File: src/rtl/ddr2_fifo_sched_pkg.sv
// Shared definitions for the DDR2 FIFO burst scheduler: command codes, FSM states,
// and the BL4 burst-to-column address mapping.
package ddr2_fifo_sched_pkg;

    localparam logic [2:0] CMD_WR = 3'b000;
    localparam logic [2:0] CMD_RD = 3'b001;

    // One BL4 burst spans 4 columns, so a burst index maps to a column by a shift of 2.
    localparam int COL_STEP_LOG2 = 2;

    typedef enum logic [2:0] {
        ST_INIT = 3'd0,
        ST_ARB  = 3'd1,
        ST_WR0  = 3'd2,
        ST_WR1  = 3'd3,
        ST_RD   = 3'd4
    } sched_state_t;

    function automatic logic [30:0] burst_addr(input logic [30:0] base, input logic [30:0] idx);
        return base + (idx << COL_STEP_LOG2);
    endfunction

endpackage

File: src/rtl/ddr2_fifo_sched_if.sv
// Bus bundle between the burst scheduler (master) and its staging FIFOs / MIG app port (slave).
interface ddr2_fifo_sched_if #(
    parameter int APP_W = 128,
    parameter int CNT_W = 9
);
    // Handshakes: a strobe (in_rd_en, out_wr_en, app_af_wren, app_wdf_wren, rd_data_valid)
    // transfers its data in the cycle it is high; the only back-pressure is in_cnt, out_free
    // and the *_afull flags, which the scheduler checks before it starts a burst.
    logic [APP_W-1:0]   in_data;
    logic [CNT_W-1:0]   in_cnt;
    logic               in_rd_en;
    logic [CNT_W-1:0]   out_free;
    logic [APP_W-1:0]   out_data;
    logic               out_wr_en;
    logic [2:0]         app_af_cmd;
    logic [30:0]        app_af_addr;
    logic               app_af_wren;
    logic               app_af_afull;
    logic [APP_W-1:0]   app_wdf_data;
    logic [APP_W/8-1:0] app_wdf_mask_data;
    logic               app_wdf_wren;
    logic               app_wdf_afull;
    logic               rd_data_valid;
    logic [APP_W-1:0]   rd_data_fifo_out;

    modport master (
        input  in_data, in_cnt, out_free, app_af_afull, app_wdf_afull,
               rd_data_valid, rd_data_fifo_out,
        output in_rd_en, out_data, out_wr_en, app_af_cmd, app_af_addr, app_af_wren,
               app_wdf_data, app_wdf_mask_data, app_wdf_wren
    );

    modport slave (
        output in_data, in_cnt, out_free, app_af_afull, app_wdf_afull,
               rd_data_valid, rd_data_fifo_out,
        input  in_rd_en, out_data, out_wr_en, app_af_cmd, app_af_addr, app_af_wren,
               app_wdf_data, app_wdf_mask_data, app_wdf_wren
    );
endinterface

File: src/rtl/ddr2_fifo_sched_rd_tracker.sv
// Read-return bookkeeping: outstanding bursts, beat position, stray-word detection and
// the read-staging space reservation check.
module ddr2_fifo_sched_rd_tracker #(
    parameter int APP_W       = 128,
    parameter int CNT_W       = 9,
    parameter int BURST_WORDS = 2,
    parameter int MAX_RD_OUT  = 4,
    parameter int OUT_W       = $clog2(MAX_RD_OUT + 1)
) (
    input  logic             clk,
    input  logic             rst_n,
    input  logic             issue,
    input  logic             rd_data_valid,
    input  logic [APP_W-1:0] rd_data,
    input  logic [CNT_W-1:0] out_free,
    output logic [APP_W-1:0] out_data,
    output logic             out_wr_en,
    output logic             err_stray,
    output logic             rd_room,
    output logic [OUT_W-1:0] outstanding
);
    localparam int BEAT_W = (BURST_WORDS > 1) ? $clog2(BURST_WORDS) : 1;

    logic [BEAT_W-1:0] beat;
    logic              accept;
    logic              last_beat;
    logic [31:0]       need;

    assign accept    = rd_data_valid && (outstanding != '0);
    assign last_beat = accept && (beat == BEAT_W'(BURST_WORDS - 1));
    assign out_wr_en = accept;
    assign out_data  = rd_data;

    // Every burst already in flight plus the one about to issue must fit in the read FIFO.
    assign need    = (32'(outstanding) + 32'd1) * 32'(BURST_WORDS);
    assign rd_room = (outstanding < OUT_W'(MAX_RD_OUT)) && (32'(out_free) >= need);

    always_ff @(posedge clk) begin
        if (!rst_n) begin
            outstanding <= '0;
            beat        <= '0;
            err_stray   <= 1'b0;
        end else begin
            err_stray <= rd_data_valid && (outstanding == '0);
            if (accept) begin
                beat <= last_beat ? '0 : beat + BEAT_W'(1);
            end
            case ({issue, last_beat})
                2'b10:   outstanding <= outstanding + OUT_W'(1);
                2'b01:   outstanding <= outstanding - OUT_W'(1);
                default: outstanding <= outstanding;
            endcase
        end
    end

endmodule

File: src/rtl/ddr2_fifo_sched.sv
// Burst scheduler: drains the write-staging FIFO into a DDR2 ring buffer and refills the
// read-staging FIFO from it, arbitrating both onto one MIG app interface.
module ddr2_fifo_sched
    import ddr2_fifo_sched_pkg::*;
#(
    parameter int          APP_W       = 128,
    parameter logic [30:0] BASE_ADDR   = 31'h0,
    parameter int          DEPTH_LOG2  = 10,
    parameter int          BURST_WORDS = 2,
    parameter int          MAX_RD_OUT  = 4,
    parameter int          CNT_W       = 9
) (
    input  logic              sys_clk,
    input  logic              reset_n,
    input  logic              phy_init_done,
    ddr2_fifo_sched_if.master bus,
    output logic              full,
    output logic              empty,
    output logic              err_stray,
    output sched_state_t      dbg_state
);
    localparam int OUT_W = $clog2(MAX_RD_OUT + 1);

    sched_state_t      state;
    logic [DEPTH_LOG2:0] wr_ptr;
    logic [DEPTH_LOG2:0] rd_ptr;
    logic [DEPTH_LOG2:0] stored;
    logic              last_wr;
    logic              af_wren;
    logic [2:0]        af_cmd;
    logic [30:0]       af_addr;
    logic              wdf_wren;
    logic              rd_en;
    logic              wr_ok;
    logic              rd_ok;
    logic              rd_room;
    logic              grant_wr;
    logic              grant_rd;
    logic [OUT_W-1:0]  outstanding;
    logic [30:0]       wr_addr;
    logic [30:0]       rd_addr;

    assign stored = wr_ptr - rd_ptr;
    assign full   = (stored == {1'b1, {DEPTH_LOG2{1'b0}}});
    assign empty  = (stored == '0) && (outstanding == '0);

    assign wr_addr = burst_addr(BASE_ADDR, 31'(wr_ptr[DEPTH_LOG2-1:0]));
    assign rd_addr = burst_addr(BASE_ADDR, 31'(rd_ptr[DEPTH_LOG2-1:0]));

    assign wr_ok = phy_init_done && (bus.in_cnt >= CNT_W'(BURST_WORDS)) && !full
                   && !bus.app_af_afull && !bus.app_wdf_afull;
    assign rd_ok = phy_init_done && (stored != '0) && rd_room && !bus.app_af_afull;

    // Round-robin under contention: the side granted last time yields.
    assign grant_wr = wr_ok && (!rd_ok || !last_wr);
    assign grant_rd = rd_ok && !grant_wr;

    // FWFT head goes straight to the write-data FIFO; the pop in each WR beat exposes the next word.
    assign bus.app_wdf_data      = bus.in_data;
    assign bus.app_wdf_mask_data = '0;
    assign bus.app_wdf_wren      = wdf_wren;
    assign bus.app_af_wren       = af_wren;
    assign bus.app_af_cmd        = af_cmd;
    assign bus.app_af_addr       = af_addr;
    assign bus.in_rd_en          = rd_en;
    assign dbg_state             = state;

    always_ff @(posedge sys_clk) begin
        if (!reset_n) begin
            state    <= ST_INIT;
            wr_ptr   <= '0;
            rd_ptr   <= '0;
            last_wr  <= 1'b0;
            af_wren  <= 1'b0;
            af_cmd   <= CMD_WR;
            af_addr  <= '0;
            wdf_wren <= 1'b0;
            rd_en    <= 1'b0;
        end else begin
            af_wren  <= 1'b0;
            wdf_wren <= 1'b0;
            rd_en    <= 1'b0;
            case (state)
                ST_INIT: begin
                    if (phy_init_done) state <= ST_ARB;
                end
                ST_ARB: begin
                    if (grant_wr) begin
                        state    <= ST_WR0;
                        af_wren  <= 1'b1;
                        af_cmd   <= CMD_WR;
                        af_addr  <= wr_addr;
                        wdf_wren <= 1'b1;
                        rd_en    <= 1'b1;
                        last_wr  <= 1'b1;
                    end else if (grant_rd) begin
                        state   <= ST_RD;
                        af_wren <= 1'b1;
                        af_cmd  <= CMD_RD;
                        af_addr <= rd_addr;
                        last_wr <= 1'b0;
                    end
                end
                ST_WR0: begin
                    state    <= ST_WR1;
                    wdf_wren <= 1'b1;
                    rd_en    <= 1'b1;
                end
                ST_WR1: begin
                    state  <= ST_ARB;
                    wr_ptr <= wr_ptr + 1'b1;
                end
                ST_RD: begin
                    state  <= ST_ARB;
                    rd_ptr <= rd_ptr + 1'b1;
                end
                default: state <= ST_INIT;
            endcase
        end
    end

    ddr2_fifo_sched_rd_tracker #(
        .APP_W      (APP_W),
        .CNT_W      (CNT_W),
        .BURST_WORDS(BURST_WORDS),
        .MAX_RD_OUT (MAX_RD_OUT),
        .OUT_W      (OUT_W)
    ) u_rd_tracker (
        .clk          (sys_clk),
        .rst_n        (reset_n),
        .issue        (state == ST_RD),
        .rd_data_valid(bus.rd_data_valid),
        .rd_data      (bus.rd_data_fifo_out),
        .out_free     (bus.out_free),
        .out_data     (bus.out_data),
        .out_wr_en    (bus.out_wr_en),
        .err_stray    (err_stray),
        .rd_room      (rd_room),
        .outstanding  (outstanding)
    );

endmodule

File: src/flat_wrapper.sv
// flat-port wrapper written by rule: the top's interface ports become plain ports
module ddr2_fifo_sched_flat import ddr2_fifo_sched_pkg::*;
#(
    parameter int          APP_W       = 128,
    parameter logic [30:0] BASE_ADDR   = 31'h0,
    parameter int          DEPTH_LOG2  = 10,
    parameter int          BURST_WORDS = 2,
    parameter int          MAX_RD_OUT  = 4,
    parameter int          CNT_W       = 9
)
  (sys_clk, reset_n, phy_init_done, full, empty, err_stray, dbg_state, bus_in_data, bus_in_cnt, bus_out_free, bus_app_af_afull, bus_app_wdf_afull, bus_rd_data_valid, bus_rd_data_fifo_out, bus_in_rd_en, bus_out_data, bus_out_wr_en, bus_app_af_cmd, bus_app_af_addr, bus_app_af_wren, bus_app_wdf_data, bus_app_wdf_mask_data, bus_app_wdf_wren);
  ddr2_fifo_sched_if #(.APP_W(APP_W), .CNT_W(CNT_W)) bus_i ();
  input  logic sys_clk;
  input  logic reset_n;
  input  logic phy_init_done;
  output logic full;
  output logic empty;
  output logic err_stray;
  output sched_state_t dbg_state;
  input wire logic [$bits(bus_i.in_data)-1:0] bus_in_data;
  input wire logic [$bits(bus_i.in_cnt)-1:0] bus_in_cnt;
  input wire logic [$bits(bus_i.out_free)-1:0] bus_out_free;
  input wire logic [$bits(bus_i.app_af_afull)-1:0] bus_app_af_afull;
  input wire logic [$bits(bus_i.app_wdf_afull)-1:0] bus_app_wdf_afull;
  input wire logic [$bits(bus_i.rd_data_valid)-1:0] bus_rd_data_valid;
  input wire logic [$bits(bus_i.rd_data_fifo_out)-1:0] bus_rd_data_fifo_out;
  output wire logic [$bits(bus_i.in_rd_en)-1:0] bus_in_rd_en;
  output wire logic [$bits(bus_i.out_data)-1:0] bus_out_data;
  output wire logic [$bits(bus_i.out_wr_en)-1:0] bus_out_wr_en;
  output wire logic [$bits(bus_i.app_af_cmd)-1:0] bus_app_af_cmd;
  output wire logic [$bits(bus_i.app_af_addr)-1:0] bus_app_af_addr;
  output wire logic [$bits(bus_i.app_af_wren)-1:0] bus_app_af_wren;
  output wire logic [$bits(bus_i.app_wdf_data)-1:0] bus_app_wdf_data;
  output wire logic [$bits(bus_i.app_wdf_mask_data)-1:0] bus_app_wdf_mask_data;
  output wire logic [$bits(bus_i.app_wdf_wren)-1:0] bus_app_wdf_wren;
  assign bus_i.in_data = bus_in_data;
  assign bus_i.in_cnt = bus_in_cnt;
  assign bus_i.out_free = bus_out_free;
  assign bus_i.app_af_afull = bus_app_af_afull;
  assign bus_i.app_wdf_afull = bus_app_wdf_afull;
  assign bus_i.rd_data_valid = bus_rd_data_valid;
  assign bus_i.rd_data_fifo_out = bus_rd_data_fifo_out;
  assign bus_in_rd_en = bus_i.in_rd_en;
  assign bus_out_data = bus_i.out_data;
  assign bus_out_wr_en = bus_i.out_wr_en;
  assign bus_app_af_cmd = bus_i.app_af_cmd;
  assign bus_app_af_addr = bus_i.app_af_addr;
  assign bus_app_af_wren = bus_i.app_af_wren;
  assign bus_app_wdf_data = bus_i.app_wdf_data;
  assign bus_app_wdf_mask_data = bus_i.app_wdf_mask_data;
  assign bus_app_wdf_wren = bus_i.app_wdf_wren;
  ddr2_fifo_sched #(.APP_W(APP_W), .BASE_ADDR(BASE_ADDR), .DEPTH_LOG2(DEPTH_LOG2), .BURST_WORDS(BURST_WORDS), .MAX_RD_OUT(MAX_RD_OUT), .CNT_W(CNT_W)) u_core (.sys_clk(sys_clk), .reset_n(reset_n), .phy_init_done(phy_init_done), .bus(bus_i), .full(full), .empty(empty), .err_stray(err_stray), .dbg_state(dbg_state));
endmodule
File: config.mk
export PLATFORM = ihp-sg13g2
export DESIGN_NAME = ddr2_fifo_sched_flat
export DESIGN_NICKNAME = d
export VERILOG_FILES = /design/src/rtl/ddr2_fifo_sched_pkg.sv /design/src/rtl/ddr2_fifo_sched_if.sv /design/src/rtl/ddr2_fifo_sched_rd_tracker.sv /design/src/rtl/ddr2_fifo_sched.sv /design/src/flat_wrapper.sv
export SDC_FILE = /design/constraint.sdc
export NUM_CORES = 1
export LEC_CHECK = 0
export BUFFER_PORTS_ARGS = -buffer_cell sg13g2_buf_2
export CAP_MARGIN = 30
export CELL_PAD_IN_SITES_DETAIL_PLACEMENT = 0
export CELL_PAD_IN_SITES_GLOBAL_PLACEMENT = 1
export CORE_MARGIN = 20
export CORE_UTILIZATION = 21
export CTS_CLUSTER_SIZE = 4
export DETAILED_ROUTE_END_ITERATION = 8
export PLACE_DENSITY = 0.82
export SETUP_SLACK_MARGIN = 0.3
export SLEW_MARGIN = 10
export SYNTH_ARGS = -nofsm -noshare
export SYNTH_HDL_FRONTEND = slang
export SYNTH_SLANG_ARGS = --single-unit
File: constraint.sdc
create_clock -name sys_clk -period 1.9 [get_ports sys_clk]
set_input_delay 0.095 -clock sys_clk [delete_from_list [all_inputs] [get_ports sys_clk]]
set_output_delay 0.095 -clock sys_clk [all_outputs]
set_load 0.02 [all_outputs]
# Word level (Yosys, flattened, before mapping)
# Cells that the tools add are included.
word_totals:
  reg_bits: 67
  output_inout_bits: 316
op_classes:
  add_sub_neg: 7
  order_cmp: 3
  eq_ne: 9
  n_mux: 16
  n_reduce_logical: 32
op_table:
  columns: ["operator", "n"]
  rows:
  - ["$mux W31", 2]
  - ["$add A11 B1 Y11 const B", 2]
  - ["$mux W3", 5]
  - ["$logic_and A1 B1 Y1", 14]
  - ["$pmux W3 S4", 1]
  - ["$eq A11 B11 Y1 const B", 1]
  - ["$logic_not A11 Y1", 1]
  - ["$reduce_bool A11 Y1", 1]
  - ["$sub A11 B11 Y11", 1]
  - ["$ge A9 B2 Y1 const B", 1]
  - ["$ge A9 B5 Y1", 1]
  - ["$eq A3 B2 Y1 const B", 2]
  - ["$logic_not A1 Y1", 6]
  - ["$logic_not A3 Y1", 2]
  - ["$mux W1", 6]
  - ["$pmux W3 S2", 1]
  - ["$reduce_and A2 Y1", 3]
  - ["$add A3 B1 Y4 const B", 1]
  - ["$reduce_bool A2 Y1", 2]
  - ["$add A3 B1 Y3 const B", 1]
  - ["$eq A3 B1 Y1 const B", 1]
  - ["$eq A3 B3 Y1 const B", 1]
  - ["$lt A3 B3 Y1 const B", 1]
  - ["$ne A3 B1 Y1 const B", 1]
  - ["9 further kinds", 9]

# Logic depth before layout (Yosys ltp)
# Gate-level depths: netlist (run 1).
logic_depth:
  depth_word: 13
  ltp_mapped: 12

# Hierarchy
# Synthesis (run 1) repeated with hierarchy kept, for this count alone.
hier_totals:
  cells_unflattened: 686
  hier_area_um2: 7659.9
modules_own_cells:
  columns: ["module", "instances", "cells_each", "area_per_inst_um2"]
  rows:
  - ["ddr2_fifo_sched", 1, 518, 6132.2]
  - ["ddr2_fifo_sched_rd_tracker", 1, 168, 1527.7]

# Worst setup path after synthesis (run 1)
# No wires, ideal clock.
synth_timing:
  path_kind: "register to register"
  from: "register u_core.wr_ptr[2]"
  to: "register u_core.af_addr[7] (netlist: u_core.bus.app_af_addr[7])"
  setup_ns: 0.125
  arrival_ns: 1.595
  path_slack_ns: 0.180
  stages_incl_launch_ff: 13
  n_path_buf: 2
  period_less_slack_ns: 1.720
  cell_sequence: "dfrbpq_1 nand2b_2 a221oi_1 a21oi_1 nor4_1 o21ai_1 o21ai_1 and3_1 buf_4 mux2_2 buf_8 o21ai_1 nand3_1"
synth_via:
  elab_chain_len: 12
  elab_cells_between_ends: 18
  cone_classes: "1 x add/sub; 1 x eq/ne; 1 x mux; 15 x reduce/logical"
synth_lines:
  columns: ["element", "line_no", "text"]
  rows:
  - ["start: declaration", "ddr2_fifo_sched.sv:25", "logic [DEPTH_LOG2:0] wr_ptr;"]
  - ["start signal: assignment", "ddr2_fifo_sched.sv:111", "wr_ptr <= wr_ptr + 1'b1;"]
  - ["$sub A11 B11 Y11 *", "ddr2_fifo_sched.sv:43", "assign stored = wr_ptr - rd_ptr;"]
  - ["$reduce_bool A11 Y1", "ddr2_fifo_sched.sv:52", "assign rd_ok = phy_init_done && (stored != '0) && rd_room && !bus.app_af_afull;"]
  - ["$logic_and A1 B1 Y1 (3 in a row)", "ddr2_fifo_sched.sv:52", null]
  - ["$logic_not A1 Y1", "ddr2_fifo_sched.sv:55", "assign grant_wr = wr_ok && (!rd_ok || !last_wr);"]
  - ["$logic_or A1 B1 Y1", "ddr2_fifo_sched.sv:55", null]
  - ["$logic_and A1 B1 Y1", "ddr2_fifo_sched.sv:55", null]
  - ["$logic_not A1 Y1", "ddr2_fifo_sched.sv:56", "assign grant_rd = rd_ok && !grant_wr;"]
  - ["$logic_and A1 B1 Y1", "ddr2_fifo_sched.sv:56", null]
  - ["$reduce_bool A2 Y1 (no line)", null, null]
  - ["$reduce_and A2 Y1 (no line)", null, null]
  - ["end signal: assignment", "ddr2_fifo_sched.sv:92", "af_addr <= wr_addr;"]
  - ["end signal: assignment", "ddr2_fifo_sched.sv:100", "af_addr <= rd_addr;"]
  - ["end: declaration", "ddr2_fifo_sched.sv:31", "logic [30:0] af_addr;"]
# Mark *: on every way between the ends. The rest lies on a longest branch, timed or not.
# A chain may end at the register's enable or synchronous reset.

# Worst setup path in the final report (run 1)
layout_timing:
  from: "register u_core.wr_ptr[2]"
  to: "register u_core.wdf_wren (netlist: u_core.bus.app_wdf_wren)"
layout_via:
  elab_chain_len: 10
  elab_cells_between_ends: 15
  cone_classes: "1 x add/sub; 1 x eq/ne; 2 x mux; 11 x reduce/logical"
layout_lines:
  columns: ["element", "line_no", "text"]
  rows:
  - ["$sub A11 B11 Y11 *", "ddr2_fifo_sched.sv:43", null]
  - ["$reduce_bool A11 Y1", "ddr2_fifo_sched.sv:52", null]
  - ["$logic_and A1 B1 Y1 (3 in a row)", "ddr2_fifo_sched.sv:52", null]
  - ["$logic_not A1 Y1", "ddr2_fifo_sched.sv:55", null]
  - ["$logic_or A1 B1 Y1", "ddr2_fifo_sched.sv:55", null]
  - ["$logic_and A1 B1 Y1 *", "ddr2_fifo_sched.sv:55", null]
  - ["$mux W1 *", "ddr2_fifo_sched.sv:88", "if (grant_wr) begin"]
  - ["$pmux W1 S2 *", "ddr2_fifo_sched.sv:83", "case (state)"]
  - ["end signal: assignment", "ddr2_fifo_sched.sv:77", "wdf_wren <= 1'b0;"]
  - ["end signal: assignment", "ddr2_fifo_sched.sv:81", "wdf_wren <= 1'b0;"]
  - ["end signal: assignment", "ddr2_fifo_sched.sv:93", "wdf_wren <= 1'b1;"]
  - ["end: declaration", "ddr2_fifo_sched.sv:32", "logic wdf_wren;"]
# Marks and branches as above.

==> flow_metrics.tcl, run 1 <==
set metrics [dict create \
    irDropWorstVdd_mv 4.73 \
    cp_cell_sequence "nand2b_2, a221oi_1, a21oi_1, nor4_2, o21ai_1, mux2_2, or2_1, nand3_1, buf_1, buf_1, nand4_1, a21oi_1" \
    synthSimpleGateAreaFrac_pct 22.0 \
    clk_pin_slew_worst_paths_ns 0.03 \
    slowest_delay_ns 0.22 \
    layout_setup_ws_ns 0.0468 \
    end_kind "register" \
    dr.pass1.iters 4 \
    syn_avg_cell_area_um2 11.5 \
    antenna_cells 0 \
    track_usage_pct 3.74 \
    drv_fanout 0 \
    worstSetupPathType "reg2reg" \
    setup_viol 0 \
    insertion_delay_ns 0.17 \
    synth_area_um2 7000 \
    slew_viol_final 0 \
    die_w_um 223 \
    netlist_top_cells_area "buf_1 31%, dfrbpq_1 31%, xnor2_1 4.6%, nand3_1 4.1%, nor2_1 3.7%" \
    rows 47 \
    numPlacedInstances 459 \
    dieHeight_um 223 \
    wl_metal3_um 6810 \
    routed_wl_um 14800 \
    cp.required_ns 1.95 \
    slowest_stage "a221oi_1" \
    io_buffer_count 42 \
    htree_levels 3 \
    grt_pass1_vias 2919 \
    hold_class "in2reg" \
    taps 0 \
    vias 2819 \
    initial_utilization_pct 21.6 \
    final_antenna_net_count 0 \
    numCtsBuffers 9 \
    skew_ns 0.00402 \
    status "complete, no violations" \
    arrival_ns 1.90 \
    p_per_area_nw_per_um2 315 \
    cp_max_fo 4 \
    final_core_util_pct 19.7 \
    start_kind "register" \
    grt_max_degree 9 \
    synth_seq_cells 44 \
    coreArea_um2 32400 \
    synthCells 611 \
    dr_wl_metal4_um 953 \
    metal2Wirelength_um 7050 \
    final_hold_viol_count 0 \
    fin_setup_tns_ns 0 \
    routedWlPerCell_um 30.6 \
    drt_iter0_drc 97 \
    period_share_pct 97.5 \
    area_growth_syn_to_layout_pct -8.73 \
    worst_pin_slew_ns 0.284 \
    nFillCells 2353 \
    ios 596 \
    synth_top_cell_area_share_pct 31.1 \
    final_cells 484 \
    nNetsFinal 762 \
    synth_mux_area_share_pct 0.855 \
    grt_pass1_wl_um 20200 \
    cts_num_sinks 44 \
    drive_gt1_share_pct 16.9 \
    synth_seq_area_share_pct 30.8 \
    yosysTopAreaCell "buf_1" \
    cap_violations 0 \
    gp_congestion 0.470 \
    antenna_found_initial 0 \
    synth_cell_types 34 \
    leakagePower_nw 1640 \
    synth_compound_area_share_pct 5.57 \
    fmax_mhz 540 \
    die_area_um2 49600 \
    cts_tree "done" \
    drc_errors 0 \
    min_period_ns 1.85 \
    slew_headroom_pct 88.7 \
    synth_warnings 1 \
    holdWs_ns 0.100 \
    hold_buffers 0 \
    clk_path_buf_depth 2 \
    synth_xor_area_share_pct 6.63 \
    clock-root-buffer "buf_8" \
    rsz0062_at_grt "yes" \
    pre_cts_slack_ns 0.0288 \
    grt_remaining_overflow 0 \
    hpwlAfterDp_um 12300 \
    vias_per_cell 5.82 \
    synth_comb_area_leader "buffers and inverters" \
]
[routing by layer]
layer   vias to the layer above  share of wire [%]  global-route usage [%]
Metal1                     1378                  -                       -
Metal2                     1309                 48                    7.57
Metal3                      130                 46                    6.38
Metal4                        2                6.4                    1.25
Metal5                        -             0.0068                       0
[worst paths after layout]
path | slack [ns] | cells past startpoint | endpoint | startpoint
worst min-delay path | 0.10 | 2 | u_core.u_rd_tracker.err_stray$_SDFF_PN0_ | bus_rd_data_valid
worst max-delay path | 0.05 | 12 | u_core.bus.app_wdf_wren$_SDFF_PN0_ | u_core.wr_ptr[2]$_SDFFE_PN0P_
worst min register to register | 0.30 | 2 | u_core.bus.app_af_cmd[0]$_SDFFE_PN0P_ | u_core.bus.app_af_cmd[0]$_SDFFE_PN0P_
worst max register to register | 0.05 | 12 | u_core.bus.app_wdf_wren$_SDFF_PN0_ | u_core.wr_ptr[2]$_SDFFE_PN0P_
[through the flow]
step | cell area, µm² | total power [mW]
floorplan | 7610 | 1.67
global placement | 5960 | 1.42
detailed placement | 5960 | 1.42
CTS | 6270 | 2.02
global route | 6390 | 2.08
finish | 6390 | 2.01
[synthesized netlist by cell type (all sizes together)]
cell         count
a21o             3
and2            12
and3             9
nand2b          12
xor2            10
o21ai           19
nor3             9
or2              1
nand2           19
a22oi            1
inv             11
buf            308
mux2             3
tielo            1
xnor2           22
and4             1
a21oi           17
nand4           15
a221oi           1
dfrbpq          44
dlygate4sd1      1
nor4             7
nand3b           2
nor2            37
tiehi            1
or4              1
nor2b           10
nand3           32
or3              2
[placed cells by master, fill, tap and decap left out, types with 2 or more instances in the layout]
cell type,instances
nand4_1,15
and2_1,12
a21o_1,3
nand3b_1,2
nand2_1,19
mux2_2,3
buf_1,34
dfrbpq_2,2
nand3_1,32
a21oi_1,14
tielo,39
buf_2,46
o21ai_1,19
xnor2_1,22
xor2_1,10
and3_1,6
nor3_1,8
and3_2,3
inv_1,15
nor2b_1,10
buf_8,15
nor2_1,32
dfrbpq_1,42
nor4_1,6
buf_4,2
tiehi,44
or3_1,2
nand2b_1,11
nor2_2,5
a21oi_2,3
[layout make-up]
cell class | count | area, µm² | area share, %
Timing Repair Buffer | 88 | 835 | 13.1
Clock buffer | 9 | 212 | 3.32
Inverter | 11 | 59.9 | 0.937
Sequential cell | 44 | 2160 | 33.8
Clock inverter | 4 | 21.8 | 0.341
Multi-Input combinational cell | 245 | 2500 | 39.1
Tie cell | 83 | 602 | 9.42
[report_power, final]
group | switching, mW | internal (mW) | total [mW]
registers | 0.00231 | 1.26 | 1.27
clock network | 0.242 | 0.354 | 0.597
logic | 0.103 | 0.0482 | 0.152
total | 0.347 | 1.67 | 2.01
[worst max-delay path, delay by kind of cell (launching register included)]
family	cells	cell delay, ns
AO/OA/AOI/OAI	4	0.57
buffers and inverters	2	0.16
flip-flops	1	0.18
multiplexers	1	0.19
AND/OR/NAND/NOR	5	0.64
[timing repair]
| action | 4_1_cts | 5_1_grt |
|---|---|---|
| setup buffers | 6 | 6 |
| gates resized for setup | 9 | 11 |
| setup endpoints to repair | 22 | 23 |
| pin swaps | 17 | 23 |
[logic make-up after synthesis]
logic type | count (synthesis)
simple gates | 169
mux | 3
buf+inv | 320
flops | 44
xor+xnor | 32
other cells | 2
compound gates | 41
[state kept, by name (all words and copies together), names as in the netlist, 3 cells and up]
name,flops
u_core.dbg_state,3
u_core.rd_ptr,11
u_core.bus.app_af_addr,10
u_core.wr_ptr,11
u_core.u_rd_tracker.outstanding,3
No activity file was read; power rests on OpenSTA's default activity.
==> inputs of run 2 (changes only) <==
==> constraint.sdc (replaced) <==
create_clock -name sys_clk -period 1.9 [get_ports sys_clk]
set_input_delay 0.095 -clock sys_clk [delete_from_list [all_inputs] [get_ports sys_clk]]
set_output_delay 0.095 -clock sys_clk [all_outputs]
set_load 0.1 [all_outputs]
==> run 2 against run 1 <==
  * Sequential power about the same
  * Fmax increased by 2.0%
  * Setup slack improved by 0.036 ns
  * Clock skew about the same
  * Routed wire length is 4.5% higher
  * Via count down 0.39%
  * Core utilization increased by 0.48 points
  * Register-to-register slack improved by 0.04 ns
  * Count of clock-buffer cells in the layout increased by 3
  * Critical path depth stayed put
  * Die area did not move
  * Flip-flop and latch count stayed put
==> flow_metrics.tcl, run 2 (same netlist as run 1, synthesis figures left out) <==
set metrics [dict create \
    status "complete, no violations" \
    setup_viol 0 \
    cp.required_ns 1.94 \
    clk_pin_slew_worst_paths_ns 0.03 \
    hold_class "in2reg" \
    grt_max_degree 9 \
    slew_headroom_pct 86.8 \
    worstSetupPathType "reg2reg" \
    htree_levels 3 \
    vias 2808 \
    use_metal4_pct 1.16 \
    placed_area_um2 5970 \
    grt_remaining_overflow 0 \
    nNetsFinal 770 \
    drt_iter0_drc 140 \
    leakagePower_nw 1630 \
    die_w_um 223 \
    antenna_cells 0 \
    min_period_ns 1.82 \
    final_hold_viol_count 0 \
    end_kind "register" \
    final_core_util_pct 20.2 \
    initial_utilization_pct 21.6 \
    hpwlAfterDp_um 12500 \
    p_comb_share_pct 13.2 \
    p_int_mw 1.69 \
    insertion_delay_ns 0.17 \
    track_usage_pct 3.91 \
    dr.pass1.iters 6 \
    clock_power_share_pct 28.5 \
    worst_pin_slew_ns 0.331 \
    switchingPower_mw 0.495 \
    vias_per_cell 5.67 \
    clock-root-buffer "buf_8" \
    gp_congestion 0.474 \
    ios 596 \
    seqPwrFrac_pct 58.2 \
    final_antenna_net_count 0 \
    rows 47 \
    clk_path_buf_depth 2 \
    drv_fanout 0 \
    io_buffer_count 42 \
    antenna_found_initial 0 \
    die_area_um2 49600 \
    whs_path_depth 2 \
    busiest_layer "Metal2" \
    drc_errors 0 \
    total_power_mw 2.18 \
    rr_worst_depth 12 \
    p_per_area_nw_per_um2 333 \
    grt_use_metal2_pct 8.01 \
    rsz0062_at_grt "yes" \
    cp_max_fo 5 \
    final_area_um2 6550 \
    grt_pass1_vias 2967 \
    coreArea_um2 32400 \
    cts_tree "done" \
    cts_num_sinks 44 \
    area_growth_syn_to_layout_pct -6.50 \
    fmax_mhz 550 \
    skew_ns 0.00427 \
    dieHeight_um 223 \
    slew_viol_final 0 \
    drive_gt1_share_pct 18.8 \
    layout_common_cells "45 x buf_1, 45 x buf_2, 44 x tiehi, 39 x tielo, 38 x dfrbpq_1" \
    arrival_ns 1.86 \
    routedWlPerCell_um 31.3 \
    cap_violations 0 \
    start_kind "register" \
    taps 0 \
    irDropWorstVdd_mv 3.49 \
    routed_wl_um 15500 \
    metal3_usage_pct 6.72 \
    numCtsBuffers 9 \
    holdWs_ns 0.0913 \
    p_sw_share_pct 22.7 \
    grt_pass1_wl_um 21200 \
    period_share_pct 95.6 \
]
run 2: critical path, stage by stage, from the launching register on:
cell	delay, ns
dfrbpq_2	0.19
nand2b_2	0.10
a221oi_1	0.20
a21oi_1	0.12
nor4_2	0.16
o21ai_1	0.13
mux2_2	0.19
buf_1	0.09
nor4_2	0.04
mux2_2	0.18
buf_8	0.09
o21ai_1	0.08
nand3_1	0.11
run 2: metal layers:
metal | wire length [µm] | share of wire, %
Metal2 | 7440 | 48
Metal3 | 7140 | 46
Metal4 | 863 | 5.6
Metal5 | 37 | 0.24
run 2: through the flow:
stage	cells	TNS [ns]	setup slack [ns]
4_1_cts	485	0	0.0901
6_report	495	0	0.0828
3_3_place_gp	457	0	0.0629
5_1_grt	495	-0.193	-0.0365
2_1_floorplan	692	0	0.202
3_5_place_dp	457	0	0.0353
run 2: worst paths after layout:
| path | startpoint | endpoint | slack (ns) |
|---|---|---|---|
| worst max-delay path | u_core.wr_ptr[2]$_SDFFE_PN0P_ | u_core.bus.app_af_addr[11]$_SDFFE_PN0P_ | 0.08 |
| worst min-delay path | bus_rd_data_valid | u_core.u_rd_tracker.err_stray$_SDFF_PN0_ | 0.09 |
| worst max register to register | u_core.wr_ptr[2]$_SDFFE_PN0P_ | u_core.bus.app_af_addr[11]$_SDFFE_PN0P_ | 0.08 |
| worst min register to register | u_core.bus.app_af_cmd[0]$_SDFFE_PN0P_ | u_core.bus.app_af_cmd[0]$_SDFFE_PN0P_ | 0.30 |
run 2: power groups by stage:
stage	Sequential (mW)	Combinational (mW)	Clock, mW
final	1.27	0.289	0.623
after global routing	1.27	0.305	0.676
after CTS	1.27	0.278	0.644
after detailed placement	1.28	0.270	0
after global placement	1.28	0.270	0
after floorplan	1.30	1.28	0
run 2: cell type report:
class                           instances  area (µm²)
Fill cell                            2370       25900
Multi-Input combinational cell        245        2540
Sequential cell                        44        2170
Timing Repair Buffer                   96         925
Tie cell                               83         602
Clock buffer                           12         234
Inverter                               11        59.9
Clock inverter                          4        21.8
run 2: what timing repair did:
item,4_1_cts,5_1_grt
endpoints found under the setup margin,19,23
setup buffers,12,10
hold buffers,0,0
pin swaps,28,18
gates resized for setup,12,14
==> inputs of run 3 (changes only) <==
- BUFFER_PORTS_ARGS: -buffer_cell sg13g2_buf_2 -> -buffer_cell sg13g2_buf_4
==> run 3 against run 2 <==
  * The run now ends with setup timing unresolved
  * Non-clock buffer count up 3
  * Routed wire length is 1.2% higher
  * Worst hold slack got worse by 0.010 ns
  * Global-route usage rose by 0.075 points
  * Via count rose by 2.8%
  * Sequential share of layout area decreased by 1.0 points
  * Fmax shrank 5.0%
  * First-iteration DRC count grew 24%
  * Clock skew is 0.0012 ns lower
  * Final cell count rose by 0.61%
  * Critical path type unchanged
==> flow_metrics.tcl, run 3 (same netlist as run 1, synthesis figures left out) <==
set metrics [dict create \
    drive_gt1_share_pct 17.9 \
    drt_iter0_drc 173 \
    worst_pin_slew_ns 0.294 \
    htree_levels 3 \
    die_area_um2 49600 \
    rows 47 \
    drv_fanout 0 \
    coreArea_um2 32400 \
    fin_setup_tns_ns -0.0285 \
    layout_common_cells "48 x buf_1, 44 x tiehi, 40 x buf_4, 40 x dfrbpq_1, 39 x tielo" \
    grt_pass1_vias 2956 \
    vias_per_cell 5.80 \
    grt_max_degree 9 \
    area_growth_syn_to_layout_pct -3.70 \
    rr_worst_depth 12 \
    worstSetupPathType "reg2reg" \
    status "finished, violations left" \
    worstHoldStart "reset_n" \
    dr.pass1.iters 4 \
    r2r_start "u_core.wr_ptr[2]$_SDFFE_PN0P_" \
    initial_utilization_pct 21.6 \
    routed_wl_um 15700 \
    cts_tree "done" \
    cp.required_ns 1.95 \
    antenna_found_initial 0 \
    cp_max_fo 5 \
    clk_pin_slew_worst_paths_ns 0.03 \
    mostFrequentLayoutCell "buf_1" \
    hold_class "in2reg" \
    numPlacedInstances 460 \
    numCtsBuffers 9 \
    leakagePower_nw 1620 \
    clock-root-buffer "buf_8" \
    gp_congestion 0.475 \
    min_period_ns 1.91 \
    start_kind "register" \
    track_usage_pct 3.99 \
    p_per_area_nw_per_um2 325 \
    whs_path_depth 2 \
    setup_viol 3 \
    final_antenna_net_count 0 \
    die_w_um 223 \
    io_buffer_count 42 \
    slew_headroom_pct 88.3 \
    grt_remaining_overflow 0 \
    drc_errors 0 \
    period_share_pct 101 \
    hold_buffers 0 \
    cts_num_sinks 44 \
    clk_path_buf_depth 2 \
    slew_viol_final 0 \
    total_power_mw 2.19 \
    end_kind "register" \
    antenna_cells 0 \
    layout_setup_ws_ns -0.0137 \
    hpwlAfterDp_um 12700 \
    nNetsFinal 773 \
    final_hold_viol_count 0 \
    fmax_mhz 523 \
    final_core_util_pct 20.8 \
    worst-r2r-setup-slack_ns -0.01 \
    placed_area_um2 6190 \
    cap_violations 0 \
    dieHeight_um 223 \
    skew_ns 0.00305 \
    irDropWorstVdd_mv 5.89 \
    grt_pass1_wl_um 21400 \
    rr_endpoint "u_core.bus.app_wdf_wren$_SDFF_PN0_" \
    rsz0062_at_grt "yes" \
    final_cells 498 \
    vias 2886 \
    routedWlPerCell_um 31.5 \
    taps 0 \
    insertion_delay_ns 0.18 \
    min_to "u_core.u_rd_tracker.outstanding[2]$_SDFFE_PN0P_" \
    ios 596 \
    nFillCells 2354 \
    violations "setup timing" \
    arrival_ns 1.96 \
    final_area_um2 6740 \
]
-- run 3: stage by stage --
stage          setup slack, ns  hold WS (ns)
2_1_floorplan            0.202         0.191
3_3_place_gp            0.0458         0.190
3_5_place_dp            0.0239         0.190
4_1_cts                 0.0365        0.0703
5_1_grt                 -0.135        0.0692
6_report               -0.0137        0.0811
-- run 3: routing by layer --
metal	track usage [%]	wire (µm)
Metal2	8.34	7610
Metal3	6.73	7170
Metal4	1.16	884
Metal5	0	7
-- run 3: power by group --
group | switching, mW | total (mW) | internal, mW
Clock | 0.251 | 0.625 | 0.372
Sequential | 0.00614 | 1.27 | 1.26
Combinational | 0.240 | 0.298 | 0.0578
Total | 0.497 | 2.19 | 1.69
-- run 3: repair_timing --
action | CTS | global route
pin swaps | 14 | 18
setup buffers | 12 | 10
resized for setup | 12 | 10
setup endpoints to repair | 20 | 24
-- run 3: how the worst max path moves through the flow --
stage                                       start                                      end  slack (ns)  cells after the start
global placement    u_core.wr_ptr[2]$_SDFFE_PN0P_       u_core.bus.app_wdf_wren$_SDFF_PN0_        0.05                     11
global route        u_core.wr_ptr[2]$_SDFFE_PN0P_       u_core.bus.app_wdf_wren$_SDFF_PN0_       -0.14                     12
floorplan           u_core.wr_ptr[2]$_SDFFE_PN0P_  u_core.bus.app_af_addr[10]$_SDFFE_PN0P_        0.20                     12
CTS                 u_core.wr_ptr[2]$_SDFFE_PN0P_   u_core.bus.app_af_addr[5]$_SDFFE_PN0P_        0.04                     12
detailed placement  u_core.wr_ptr[2]$_SDFFE_PN0P_   u_core.bus.app_af_addr[5]$_SDFFE_PN0P_        0.02                     11
finish              u_core.wr_ptr[2]$_SDFFE_PN0P_       u_core.bus.app_wdf_wren$_SDFF_PN0_       -0.01                     12
-- run 3: critical path: stages (launching register included) --
cell	delay [ns]
dfrbpq_2	0.19
nand2b_2	0.10
a221oi_1	0.23
a21oi_1	0.13
nor4_2	0.18
o21ai_1	0.14
mux2_2	0.19
nor2_2	0.05
buf_1	0.08
a21oi_2	0.18
buf_1	0.12
nand4_1	0.12
a21oi_1	0.09
-- run 3: cell type report --
type	instances	area (µm²)	area share (%)
multi-input cells	245	2510	37.2
flip-flops and latches	44	2160	32.1
repair buffers	99	1150	17.1
tie cells	83	602	8.93
clock buffers	12	234	3.47
inverters	11	61.7	0.915
clock inverters	4	21.8	0.323
